`config.mk`:
```
export PLATFORM = asap7
export DESIGN_NAME = transmisor_top
export DESIGN_NICKNAME = d
export VERILOG_FILES = /design/src/rtl/transmisor_top.sv
export SDC_FILE = /design/constraint.sdc
export NUM_CORES = 1
export LEC_CHECK = 0
export BUFFER_PORTS_ARGS = -buffer_cell BUFx2_ASAP7_75t_R
export CAP_MARGIN = 10
export CORE_AREA = 1 1 9.3 11.6
export CORNER = WC
export DETAILED_ROUTE_END_ITERATION = 10
export DIE_AREA = 0 0 10.3 12.6
export HOLD_SLACK_MARGIN = 10.0
export PLACE_DENSITY = 0.72
export SYNTH_ARGS = -nofsm -noshare
export SYNTH_HDL_FRONTEND = slang
export SYNTH_SLANG_ARGS = --single-unit
```
`constraint.sdc`:
```
# times in ps, capacitances in fF
create_clock -name clk -period 393 [get_ports clk]
set_input_delay 78.6 -clock clk [delete_from_list [all_inputs] [get_ports clk]]
set_output_delay 78.6 -clock clk [all_outputs]
set_load 0.5 [all_outputs]
```
`src/rtl/transmisor_top.sv`:
```
// transmisor_top: registered data/K-symbol mux feeding a registered 4-lane round-robin byte striper.
// Optional macro TX_COM_ALIGN_EN: every accepted COM is forced onto lane0 and restarts the lane group.
module transmisor_top #(
    parameter int unsigned LANES = 4,
    parameter int unsigned W     = 8
) (
    input  logic         clk,
    input  logic         rst,
    input  logic         enb,
    input  logic [W-1:0] tx_DataE,
    input  logic [W-1:0] com,
    input  logic [W-1:0] skp,
    input  logic [W-1:0] stp,
    input  logic [W-1:0] sdp,
    input  logic [W-1:0] end_ok,
    input  logic [W-1:0] edb,
    input  logic [W-1:0] fts,
    input  logic [W-1:0] idle,
    input  logic [3:0]   control_dk,
    output logic [W-1:0] tx_lane0,
    output logic [W-1:0] tx_lane1,
    output logic [W-1:0] tx_lane2,
    output logic [W-1:0] tx_lane3
);
    localparam int unsigned PTR_W = $clog2(LANES);

    localparam logic [3:0] CODE_DATA = 4'b0000;
    localparam logic [3:0] CODE_COM  = 4'b0001;
    localparam logic [3:0] CODE_SKP  = 4'b0010;
    localparam logic [3:0] CODE_STP  = 4'b0011;
    localparam logic [3:0] CODE_SDP  = 4'b0100;
    localparam logic [3:0] CODE_END  = 4'b0101;
    localparam logic [3:0] CODE_EDB  = 4'b0110;
    localparam logic [3:0] CODE_FTS  = 4'b0111;
    localparam logic [3:0] CODE_IDLE = 4'b1000;

    logic [W-1:0]     sel_byte_c;
    logic [W-1:0]     tx_mux_out;
    logic             tx_valid;
    logic [PTR_W-1:0] ptr;

    // Symbol decode; unused and undefined codes yield the inactive byte.
    always_comb begin
        sel_byte_c = '0;
        case (control_dk)
            CODE_DATA: sel_byte_c = tx_DataE;
            CODE_COM:  sel_byte_c = com;
            CODE_SKP:  sel_byte_c = skp;
            CODE_STP:  sel_byte_c = stp;
            CODE_SDP:  sel_byte_c = sdp;
            CODE_END:  sel_byte_c = end_ok;
            CODE_EDB:  sel_byte_c = edb;
            CODE_FTS:  sel_byte_c = fts;
            CODE_IDLE: sel_byte_c = idle;
            default:   sel_byte_c = '0;
        endcase
    end

    always_ff @(posedge clk) begin
        if (rst) begin
            tx_mux_out <= '0;
            tx_valid   <= 1'b0;
        end else begin
            tx_mux_out <= sel_byte_c;
            tx_valid   <= enb;
        end
    end

`ifdef TX_COM_ALIGN_EN
    logic is_com_q;

    always_ff @(posedge clk) begin
        if (rst) begin
            is_com_q <= 1'b0;
        end else begin
            is_com_q <= (control_dk == CODE_COM);
        end
    end
`endif

    // Striping: one lane written per accepted byte, everything else holds.
    always_ff @(posedge clk) begin
        if (rst) begin
            ptr      <= '0;
            tx_lane0 <= '0;
            tx_lane1 <= '0;
            tx_lane2 <= '0;
            tx_lane3 <= '0;
        end else if (tx_valid) begin
`ifdef TX_COM_ALIGN_EN
            if (is_com_q) begin
                tx_lane0 <= tx_mux_out;
                ptr      <= PTR_W'(1);
            end else
`endif
            begin
                case (ptr)
                    2'd0:    tx_lane0 <= tx_mux_out;
                    2'd1:    tx_lane1 <= tx_mux_out;
                    2'd2:    tx_lane2 <= tx_mux_out;
                    default: tx_lane3 <= tx_mux_out;
                endcase
                ptr <= ptr + PTR_W'(1);
            end
        end
    end

endmodule

```
* Word level (Yosys, flattened, before mapping) *
Index checks and enable logic that the tools add are counted.

word-level totals
  output and inout bits = 32
  input bits = 79
  word-level logic and storage cells = 27
  flip-flop bits (word level) = 43

cells by class
  reduce and logical (&&, ||, !) cells = 7
  equal/unequal tests = 10
  multiplexer cells = 1
  bitwise gates (word level) = 1
  $add $sub $neg = 1

operators with widths
  cell                   number
  $pmux W8 S9            1
  $eq A4 B3 Y1 const B   4
  $eq A4 B2 Y1 const B   2
  $reduce_and A2 Y1      4
  $eq A4 B1 Y1 const B   1
  $eq A4 B4 Y1 const B   1
  $logic_not A4 Y1       1
  $reduce_or A3 Y1       1
  $add A2 B1 Y2 const B  1
  $eq A2 B1 Y1 const B   1
  $eq A2 B2 Y1 const B   1
  $logic_not A2 Y1       1
  $not A1 Y1             1

* Depth between registers and ports, before layout *
Gate-level depths: netlist (run 1).

  depth in word-level cells = 4
  mapped depth = 7
  gate-level depth less buffers = 5

* Least setup slack after synthesis (run 1) *
OpenSTA, ideal clock, no wires.

  path type = register -> register
  start point = register ptr[0]
  end point = register tx_lane3[6]
  slack = 69.9 ps
  cell stages (with the launch flop) = 8
  library setup time = 8.2 ps
  clock period less this slack = 323.1 ps
  arrival time = 314.8 ps
  required time = 384.8 ps
  cells stage by stage = DFFHQNx1 > INVx1 > AND3x1 > BUFx6f > BUFx6f > NAND2x1 > OA211x2 > BUFx3

between the ends
  longest elaborated chain between the ends = 4
  elaborated cells on any way between the ends = 6
  those cells by class = 2 x eq/ne; 1 x bitwise; 3 x reduce/logical

ends and longest elaborated chain
  element                               RTL line  text
  start: declaration                    40        logic [PTR_W-1:0] ptr;
  start signal: assignment              103       ptr <= ptr + PTR_W'(1);
  $eq A2 B2 Y1 (tied with other cells)  97        case (ptr)
  $reduce_or A3 Y1 (no line) (*)        --
  $not A1 Y1 (no line) (*)              --
  $reduce_and A2 Y1 (no line) (*)       --
  end signal: assignment                101       default: tx_lane3 <= tx_mux_out;
  end: declaration                      23        output logic [W-1:0] tx_lane3

Mark *: on every way between the ends. The rest lies on a longest branch, timed or not.
A chain may end at the register's enable or synchronous reset.

* Worst setup path after layout (run 1) *
  start point = register ptr[0]
  end point = register tx_lane3[3]

Same word-level chain as after synthesis.

==> results of run 1 <==
[synth_stat cells]
cell,number
OR3x1,1
AO33x2,1
AO32x1,12
NAND2x1,34
AND2x4,1
BUFx6f,12
XOR2x2,1
DFFHQNx1,43
AND3x1,16
AO221x1,5
AO222x2,4
AO21x1,17
NOR2x2,1
BUFx2,30
INVx3,1
AND2x2,21
INVx1,40
INVx2,3
OA21x2,15
NOR2x1,5
OR4x1,1
BUFx3,9
OA211x2,34
AO22x1,2
[power by group]
| part | total (mW) | internal, mW | switching (mW) |
|---|---|---|---|
| clock | 0.0432 | 0.0130 | 0.0301 |
| sequential | 0.110 | 0.107 | 0.00285 |
| combinational | 0.0422 | 0.0246 | 0.0172 |
| total | 0.195 | 0.144 | 0.0502 |
[area by class of cell]
cell class,instances,area [sq um]
Clock buffer,6,0.437
Inverter,44,2.00
Timing Repair Buffer,120,8.91
Tap cell,76,2.22
Fill cell,444,41.1
Clock inverter,1,0.0729
Multi-Input combinational cell,171,17.5
Sequential cell,43,12.5
[state kept, by name, indices dropped and copies added, names as in the netlist]
signal,flops
tx_valid,1
tx_lane2,8
tx_lane0,8
tx_mux_out,8
ptr,2
tx_lane3,8
tx_lane1,8
[routing by layer]
| metal | share of wire (%) | wire, microns |
|---|---|---|
| M2 | 37 | 285 |
| M3 | 46 | 361 |
| M4 | 13 | 101 |
| M5 | 3.9 | 30 |
| M6 | 0 | 0 |
| M7 | 0 | 0 |
[cells in the final DEF, fill, tap and decap left out, types with 3 or more instances in the layout]
cell type / count
INVx2: 3
DFFHQNx1: 43
INVx1: 40
AO32x1: 12
BUFx2: 123
NOR2x1: 5
AND2x2: 21
AO21x1: 17
OA211x2: 34
AO221x1: 5
NAND2x1: 34
OA21x2: 15
AND3x1: 16
AO222x2: 4
[metrics by stage]
step	power, mW	setup slack, ps	area (sq um)	utilization (%)	hold WS, ps
after floorplan	0.144	69.9	36.8	-	88.2
after global placement	0.156	31.6	43.2	50.9	114
after detailed placement	0.156	25.7	43.2	50.9	114
after CTS	0.196	64.2	43.7	51.5	18.1
after global routing	0.201	47.3	43.7	51.5	12.5
final	0.195	62.0	43.7	51.5	20.5
[worst max-delay path by stage]
| stage | start | to | slack (ps) | cells after the start |
|---|---|---|---|---|
| after CTS | ptr[0]$_SDFFE_PP0P_ | tx_lane3[3]$_SDFFE_PP0P_ | 64 | 5 |
| after detailed placement | control_dk[0] | tx_mux_out[7]$_SDFF_PP0_ | 26 | 6 |
| after floorplan | ptr[0]$_SDFFE_PP0P_ | tx_lane3[6]$_SDFFE_PP0P_ | 70 | 7 |
| after global routing | ptr[0]$_SDFFE_PP0P_ | tx_lane3[1]$_SDFFE_PP0P_ | 47 | 5 |
| final | ptr[0]$_SDFFE_PP0P_ | tx_lane3[3]$_SDFFE_PP0P_ | 62 | 5 |
| after global placement | control_dk[0] | tx_mux_out[5]$_SDFF_PP0_ | 32 | 6 |
[kinds of logic (layout without fill, tap and decap cells)]
logic type | count (synthesis) | count (layout)
AND/OR/NAND/NOR | 80 | 80
flip-flops | 43 | 43
buffers and inverters | 95 | 171
XOR/XNOR | 1 | 1
AO/OA/AOI/OAI | 90 | 90
[worst register-to-register path, stage by stage, from the launching register on]
cell	delay [ps]
DFFHQNx1	110
INVx1	29
AND3x1	76
BUFx6f	52
NAND2x1	16
OA211x2	54
==> reports/metrics.cfg, run 1 <==
[routing]
wl_per_cell_microns = 1.69
drtPass1Iterations = 4
drc = 0
routed_wl_microns = 779
antenna_left = 0
dr_total_vias = 2808
drt_iter0_drc = 95
via_per_inst = 6.09

[worst_setup_path]
path_delay_family = flip-flops
end_kind = flop
crit_buf_inv = 2
crit_fanout = 11
path_cells = INVx1 > AND3x1 > BUFx6f > NAND2x1 > OA211x2
max_stage_delay_ps = 110
cp-start-kind = flop
reg2reg_to = tx_lane3[3]$_SDFFE_PP0P_
r2r-start = ptr[0]$_SDFFE_PP0P_
setup.worst_path.class = reg -> reg
rr_worst_depth = 5
r2r_slack_ps = 62
critPathArrivalTime_ps = 415
required_ps = 477
slowest_stage = DFFHQNx1

[cts]
cts_root_buf = BUFx2
cts.clk_slew.worst_paths_ps = 55
numCtsBuffers = 5
clk_latency_ps = 79
cts_setup_buffers = 0
h-tree-depth = 2
clock_path_buffers = 2
hold_buffers = 0
cts_tree = built
clock_sinks = 43
cts_resized = 0

[run]
drv_cap = 0

[synth]
synth-xor-area-share_pct = 0.436
synth_compound_area_share_pct = 27.8
netlist.area_leader.share_pct = 34.1
synth_seq_cells = 43
synthSimpleGateAreaFrac_pct = 19.4
syn_avg_cell_area_sq_um = 0.119
synth_nets = 388
synth_comb_area_leader = compound AO/OA/AOI/OAI gates
synth_warnings = 1
synthAdderAreaFrac_pct = 0
synth_area_leaders = DFFHQNx1 34%, OA211x2 11%, NAND2x1 8.1%
yosysUniqueCellTypes = 24
synth.largest_area_cell = DFFHQNx1
syn_inst = 309
seq_area_frac_synth_pct = 34.1
syn_area_sq_um = 36.8

[die]
core-area_sq_um = 84.8
io_pins = 111
die-area_sq_um = 130
dieHeight_microns = 12.6
rows = 38
start_util_pct = 43.4
die_x_microns = 10.3

[power_and_ir_drop]
power.density_nw_per_um2 = 4460
p_leak_nw = 556
peakVddDrop_v = 0.00141

[global_routing]
grt_overflow = 0
grt_pass1_vias = 2778
grt_max_degree = 32
use_m3_pct = 14.9
m4_usage_pct = 4.22
busiest_layer = M3
grt_pass1_wl_microns = 1280
grt_usage_pct = 7.46
use_m2_pct = 14.8

[place]
dp_hpwl_microns = 661
gp_congestion = 0.547
dp_cells = 454
portBuffers = 110

[final_layout]
instances_no_fill = 461
area_delta_synth_final_pct = 18.8
antenna_cells = 0
drive_gt1_share_pct = 54.3
layout.nets = 464

[min_path]
min_to = tx_valid$_SDFF_PP0_
holdPathStages = 2
hp-class = in -> reg
worstHoldStart = enb

[sta]
hold_viol = 0
setup-tns-final_ps = 0
drv_slew = 0
clock_skew_ps = 7.19
period_share_pct = 84.2
grt_setup_unrepaired = false
fin_crit_ps = 331
relSlewSlack_pct = 68.7
tightest_slew_ps = 100
final-setup-viol-count = 0
fmaxAchievable_mhz = 3020

[run_status]
status = complete, no violations

Power figures use the tool's default switching activity.
==> run 2, diff against run 1 <==
==> config.mk (replaced) <==
export PLATFORM = asap7
export DESIGN_NAME = transmisor_top
export DESIGN_NICKNAME = d
export VERILOG_FILES = /design/src/rtl/transmisor_top.sv
export SDC_FILE = /design/constraint.sdc
export NUM_CORES = 1
export LEC_CHECK = 0
export ABC_AREA = 1
export BUFFER_PORTS_ARGS = -buffer_cell BUFx2_ASAP7_75t_R
export CAP_MARGIN = 10
export CORE_AREA = 1 1 10.2 12.7
export CORNER = WC
export DETAILED_ROUTE_END_ITERATION = 10
export DIE_AREA = 0 0 11.2 13.7
export HOLD_SLACK_MARGIN = 10.0
export PLACE_DENSITY = 0.69
export SYNTH_ARGS = -nofsm -noshare
export SYNTH_HDL_FRONTEND = slang
export SYNTH_SLANG_ARGS = --single-unit
==> constraint.sdc (replaced) <==
# times in ps, capacitances in fF
create_clock -name clk -period 330 [get_ports clk]
set_input_delay 66 -clock clk [delete_from_list [all_inputs] [get_ports clk]]
set_output_delay 66 -clock clk [all_outputs]
set_load 0.5 [all_outputs]
==> reports/metrics.cfg, run 2 <==
[run_status]
status = complete, no violations

[place]
portBuffers = 110
dp_hpwl_microns = 724
dp_cells = 505
post_dp_cell_area_sq_um = 52.1
gp_congestion = 0.536

[cts]
cts_root_buf = BUFx4
numCtsBuffers = 5
h-tree-depth = 2
cts_setup_buffers = 0
cts_tree = built
hold_buffers = 0
clock_path_buffers = 2
cts.clk_slew.worst_paths_ps = 38
cts_resized = 0
clk_latency_ps = 83
clock_sinks = 43

[run]
drv_cap = 0

[synth]
netlist.area_leader.share_pct = 27.9
syn_avg_cell_area_sq_um = 0.132
synth_nets = 420
yosysUniqueCellTypes = 25
synth_area_leaders = DFFHQNx1 28%, NAND3x1 22%, OA211x2 8.3%
synth_seq_cells = 43
synth_warnings = 1
seq_area_frac_synth_pct = 27.9
synthArstFlopShare_pct = 0
synth_commonest_cells = 62 x NAND3x1, 43 x DFFHQNx1, 43 x INVx1, 36 x NAND2x1, 32 x OA211x2
synth_flop_cell = DFFHQNx1
syn_inst = 341
syn_area_sq_um = 45.0
synth_most_common_cell = NAND3x1
synth.largest_area_cell = DFFHQNx1

[routing]
drc = 0
drtPass1Iterations = 2
via_per_inst = 5.73
drt_iter0_drc = 49
antenna_left = 0
wl_per_cell_microns = 1.66
dr_total_vias = 2944
routed_wl_microns = 853

[worst_setup_path]
required_ps = 408
cp-start-kind = flop
setup.worst_path.class = reg -> reg
crit_fanout = 10
end_kind = flop
critPathArrivalTime_ps = 388
rr_worst_depth = 5

[sta]
fmaxAchievable_mhz = 3230
worst_hold_slack_ps = 37.0
tightest_slew_ps = 153
period_share_pct = 93.9
clock_skew_ps = 5.54
relSlewSlack_pct = 52.2
fin_crit_ps = 310
setup-tns-final_ps = 0
final-setup-viol-count = 0
grt_setup_unrepaired = false
hold_viol = 0
drv_slew = 0

[die]
die-area_sq_um = 153
dieHeight_microns = 13.7
io_pins = 111
start_util_pct = 42.4
core-area_sq_um = 106
die_x_microns = 11.2
rows = 43

[power_and_ir_drop]
power.density_nw_per_um2 = 4940
p_sw_uw = 71.1
pwr-share-seq_pct = 49.6
p_int_uw = 191
swShare_pct = 27.1
peakVddDrop_v = 0.00230
power.total_uw = 262
pwr-share-clk_pct = 28.6
comb_power_share_pct = 21.8
p_leak_nw = 646

[final_layout]
drive_gt1_share_pct = 46.7
fill_cells = 535
instances_no_fill = 514
area_delta_synth_final_pct = 18.1
layout.nets = 506
mostFrequentLayoutCells = 120 x BUFx2, 62 x NAND3x1, 43 x INVx1, 43 x DFFHQNx1, 36 x NAND2x1
antenna_cells = 0
layout_commonest_cell = BUFx2
fin_area_sq_um = 53.1

[global_routing]
grt_pass1_wl_microns = 1380
grt_overflow = 0
grt_usage_pct = 6.93
grt_pass1_vias = 2955
grt_max_degree = 18

[min_path]
hp-class = in -> reg
holdPathStages = 3

run 2: cell count changes in the layout (fill, tap and decap cells not counted), sizes merged, moves of 4 or more:
| cell | previous run | this run |
|---|---|---|
| AND2 | 22 | 2 |
| AND3 | 16 | 28 |
| AO21 | 17 | 2 |
| AO221 | 5 | 0 |
| AO222 | 4 | 0 |
| AO32 | 12 | 0 |
| AOI21 | 0 | 8 |
| BUF | 126 | 141 |
| INV | 45 | 49 |
| NAND3 | 0 | 62 |
| NOR2 | 6 | 13 |
| NOR3 | 0 | 9 |
| OA21 | 15 | 2 |
run 2: area by class of cell:
| type | instances | area (sq um) | share of cell area, % |
|---|---|---|---|
| multi-input combinational | 195 | 24.3 | 45.8 |
| sequential | 43 | 12.5 | 23.6 |
| timing repair buffer | 134 | 10.6 | 19.9 |
| tap | 86 | 2.51 | 4.72 |
| inverter | 48 | 2.22 | 4.17 |
| clock buffer | 7 | 0.831 | 1.57 |
| clock inverter | 1 | 0.0729 | 0.137 |
run 2: critical path: stages, from the launching register on:
cell	delay, ps
DFFHQNx1	101
INVx2	30
AND3x1	45
BUFx2	54
NAND2x1	19
OA211x2	55
run 2: per-stage QoR:
step	utilization, %	setup slack, ps
after CTS	50.0	22.6
after floorplan	-	1.23
after global placement	49.2	12.6
final	50.1	20.2
after detailed placement	49.2	5.57
after global routing	50.1	9.76
run 2: path summary, 6_finish.rpt:
check                                                 to  slack [ps]                      from
worst max-delay path            tx_lane0[1]$_SDFFE_PP0P_          20       tx_valid$_SDFF_PP0_
worst min-delay path                 tx_valid$_SDFF_PP0_          37                       enb
worst max register to register  tx_lane0[1]$_SDFFE_PP0P_          20       tx_valid$_SDFF_PP0_
worst min register to register  tx_lane0[2]$_SDFFE_PP0P_         113  tx_lane0[2]$_SDFFE_PP0P_
run 2: power by group through the flow:
stage               Combinational, mW  Clock [mW]  Sequential, mW
global route                   0.0601      0.0806           0.130
finish                         0.0571      0.0752           0.130
CTS                            0.0575      0.0765           0.130
floorplan                      0.0398           0           0.134
global placement               0.0569           0           0.135
detailed placement             0.0574           0           0.135
run 2: cells by family after synthesis:
family | synth area share (%)
AND/OR/NAND/NOR | 42.9
buffers and inverters | 18.0
AO/OA/AOI/OAI | 11.2
flip-flops | 27.9
run 2: per-layer routing:
layer	GRT usage [%]	vias to the layer above	routed length (microns)
M1	-	1267	-
M2	14.5	1484	318
M3	13.0	158	401
M4	4.14	35	102
M5	2.37	0	30
M6	0	0	0
M7	0	-	0
==> run 3, diff against run 2 <==
--- a/config.mk
+++ b/config.mk
@@ -14,6 +14,7 @@
 export DIE_AREA = 0 0 11.2 13.7
 export HOLD_SLACK_MARGIN = 10.0
 export PLACE_DENSITY = 0.69
+export SETUP_SLACK_MARGIN = 40.0
 export SYNTH_ARGS = -nofsm -noshare
 export SYNTH_HDL_FRONTEND = slang
 export SYNTH_SLANG_ARGS = --single-unit
==> reports/metrics.cfg, run 3 (synthesis results as in run 2) <==
[worst_setup_path]
path_delay_family = flip-flops
path_cells = INVx2 > AND3x1 > BUFx6f > NAND2x1 > OA211x2
crit_buf_inv = 2
crit_fanout = 16
cp-start-kind = flop
end_kind = flop
setup.worst_path.class = reg -> reg
required_ps = 406
slowest_stage = DFFHQNx1
max_stage_delay_ps = 106
critPathArrivalTime_ps = 369

[cts]
h-tree-depth = 2
cts.clk_slew.worst_paths_ps = 37
cts_root_buf = BUFx4
numCtsBuffers = 5
clock_sinks = 43
clk_latency_ps = 82
clock_path_buffers = 2
cts_tree = built

[routing]
dr_total_vias = 3035
via_per_inst = 5.73
drtPass1Iterations = 3
drt_iter0_drc = 72
drc = 0
routed_wl_microns = 906
antenna_left = 0
wl_per_cell_microns = 1.71

[sta]
relSlewSlack_pct = 51.5
final-setup-viol-count = 0
tightest_slew_ps = 155
period_share_pct = 88.5
fmaxAchievable_mhz = 3420
clock_skew_ps = 5.45
grt_setup_unrepaired = true
drv_slew = 0
worst_hold_slack_ps = 38.9
hold_viol = 0
setup_ws_ps = 37.9
fin_crit_ps = 292
setup-tns-final_ps = 0

[power_and_ir_drop]
p_sw_uw = 70.3
pwr-share-seq_pct = 49.6
swShare_pct = 26.8
p_int_uw = 191
power.density_nw_per_um2 = 4810
comb_power_share_pct = 22.5
p_leak_nw = 690
pwr-share-clk_pct = 27.9
peakVddDrop_v = 0.00236

[final_layout]
final_core_util_pct = 51.5
antenna_cells = 0
area_delta_synth_final_pct = 21.4
layout.nets = 522
layout_commonest_cell = BUFx2
mostFrequentLayoutCells = 128 x BUFx2, 62 x NAND3x1, 43 x INVx1, 43 x DFFHQNx1, 36 x NAND2x1
drive_gt1_share_pct = 48.6
fill_cells = 575

[min_path]
hp-class = in -> reg

[global_routing]
grt_max_degree = 23
grt_usage_pct = 7.33
grt_overflow = 0
grt_pass1_wl_microns = 1430
grt_pass1_vias = 2988

[die]
die_x_microns = 11.2
io_pins = 111
dieHeight_microns = 13.7
core-area_sq_um = 106
start_util_pct = 42.4
die-area_sq_um = 153
rows = 43

[place]
dp_hpwl_microns = 761
post-place-ws_ps = 5.12
portBuffers = 110
gp_congestion = 0.531

[run_status]
status = complete, no violations

[run]
drv_cap = 0

-- run 3: area by class of cell --
type                       instances  area, sq um  share of cell area, %
inverter                          48         2.22                   4.06
clock buffer                       8        0.860                   1.58
timing repair buffer             150         12.1                   22.2
sequential                        43         12.5                   23.0
multi-input combinational        195         24.3                   44.6
tap                               86         2.51                   4.59
-- run 3: through the flow --
stage          instances  cell area, sq um  total power, mW
3_5_place_dp         505              52.3            0.194
3_3_place_gp         505              52.3            0.193
5_1_grt              530              54.6            0.271
6_report             530              54.6            0.262
2_1_floorplan        341              45.4            0.175
4_1_cts              513              53.2            0.263
-- run 3: power by group through the flow --
stage | Sequential (mW) | Clock (mW) | Combinational (mW)
6_report | 0.130 | 0.0731 | 0.0591
5_1_grt | 0.130 | 0.0783 | 0.0623
4_1_cts | 0.130 | 0.0745 | 0.0586
3_5_place_dp | 0.135 | 0 | 0.0584
3_3_place_gp | 0.135 | 0 | 0.0579
2_1_floorplan | 0.134 | 0 | 0.0406
-- run 3: worst min-delay path, cell delays in order --
cell and delay, ps:
BUFx2 23, BUFx2 27, AND2x2 29
-- run 3: path summary, 6_finish.rpt --
check	slack [ps]	startpoint	end	depth (start not counted)
min reg2reg	114	tx_lane0[1]$_SDFFE_PP0P_	tx_lane0[1]$_SDFFE_PP0P_	2
max reg2reg	38	ptr[0]$_SDFFE_PP0P_	tx_lane1[5]$_SDFFE_PP0P_	5
min	39	enb	tx_valid$_SDFF_PP0_	3
max	38	ptr[0]$_SDFFE_PP0P_	tx_lane1[5]$_SDFFE_PP0P_	5
-- run 3: routing by layer --
metal / wire length [microns] / vias up / global-route usage [%]
M4: 119 / 34 / 4.41
M5: 31 / 0 / 2.51
M1: - / 1299 / -
M6: 0 / 0 / 0
M3: 439 / 184 / 14.5
M7: 0 / - / 0
M2: 316 / 1518 / 14.4
-- run 3: repair_timing --
item                                    4_1_cts  5_1_grt
endpoints found under the setup margin       16       46
hold endpoints to repair                      0        1
pin swaps                                     0        1
resized for setup                             3        6
hold buffers                                  0        1
setup buffers                                 0       16
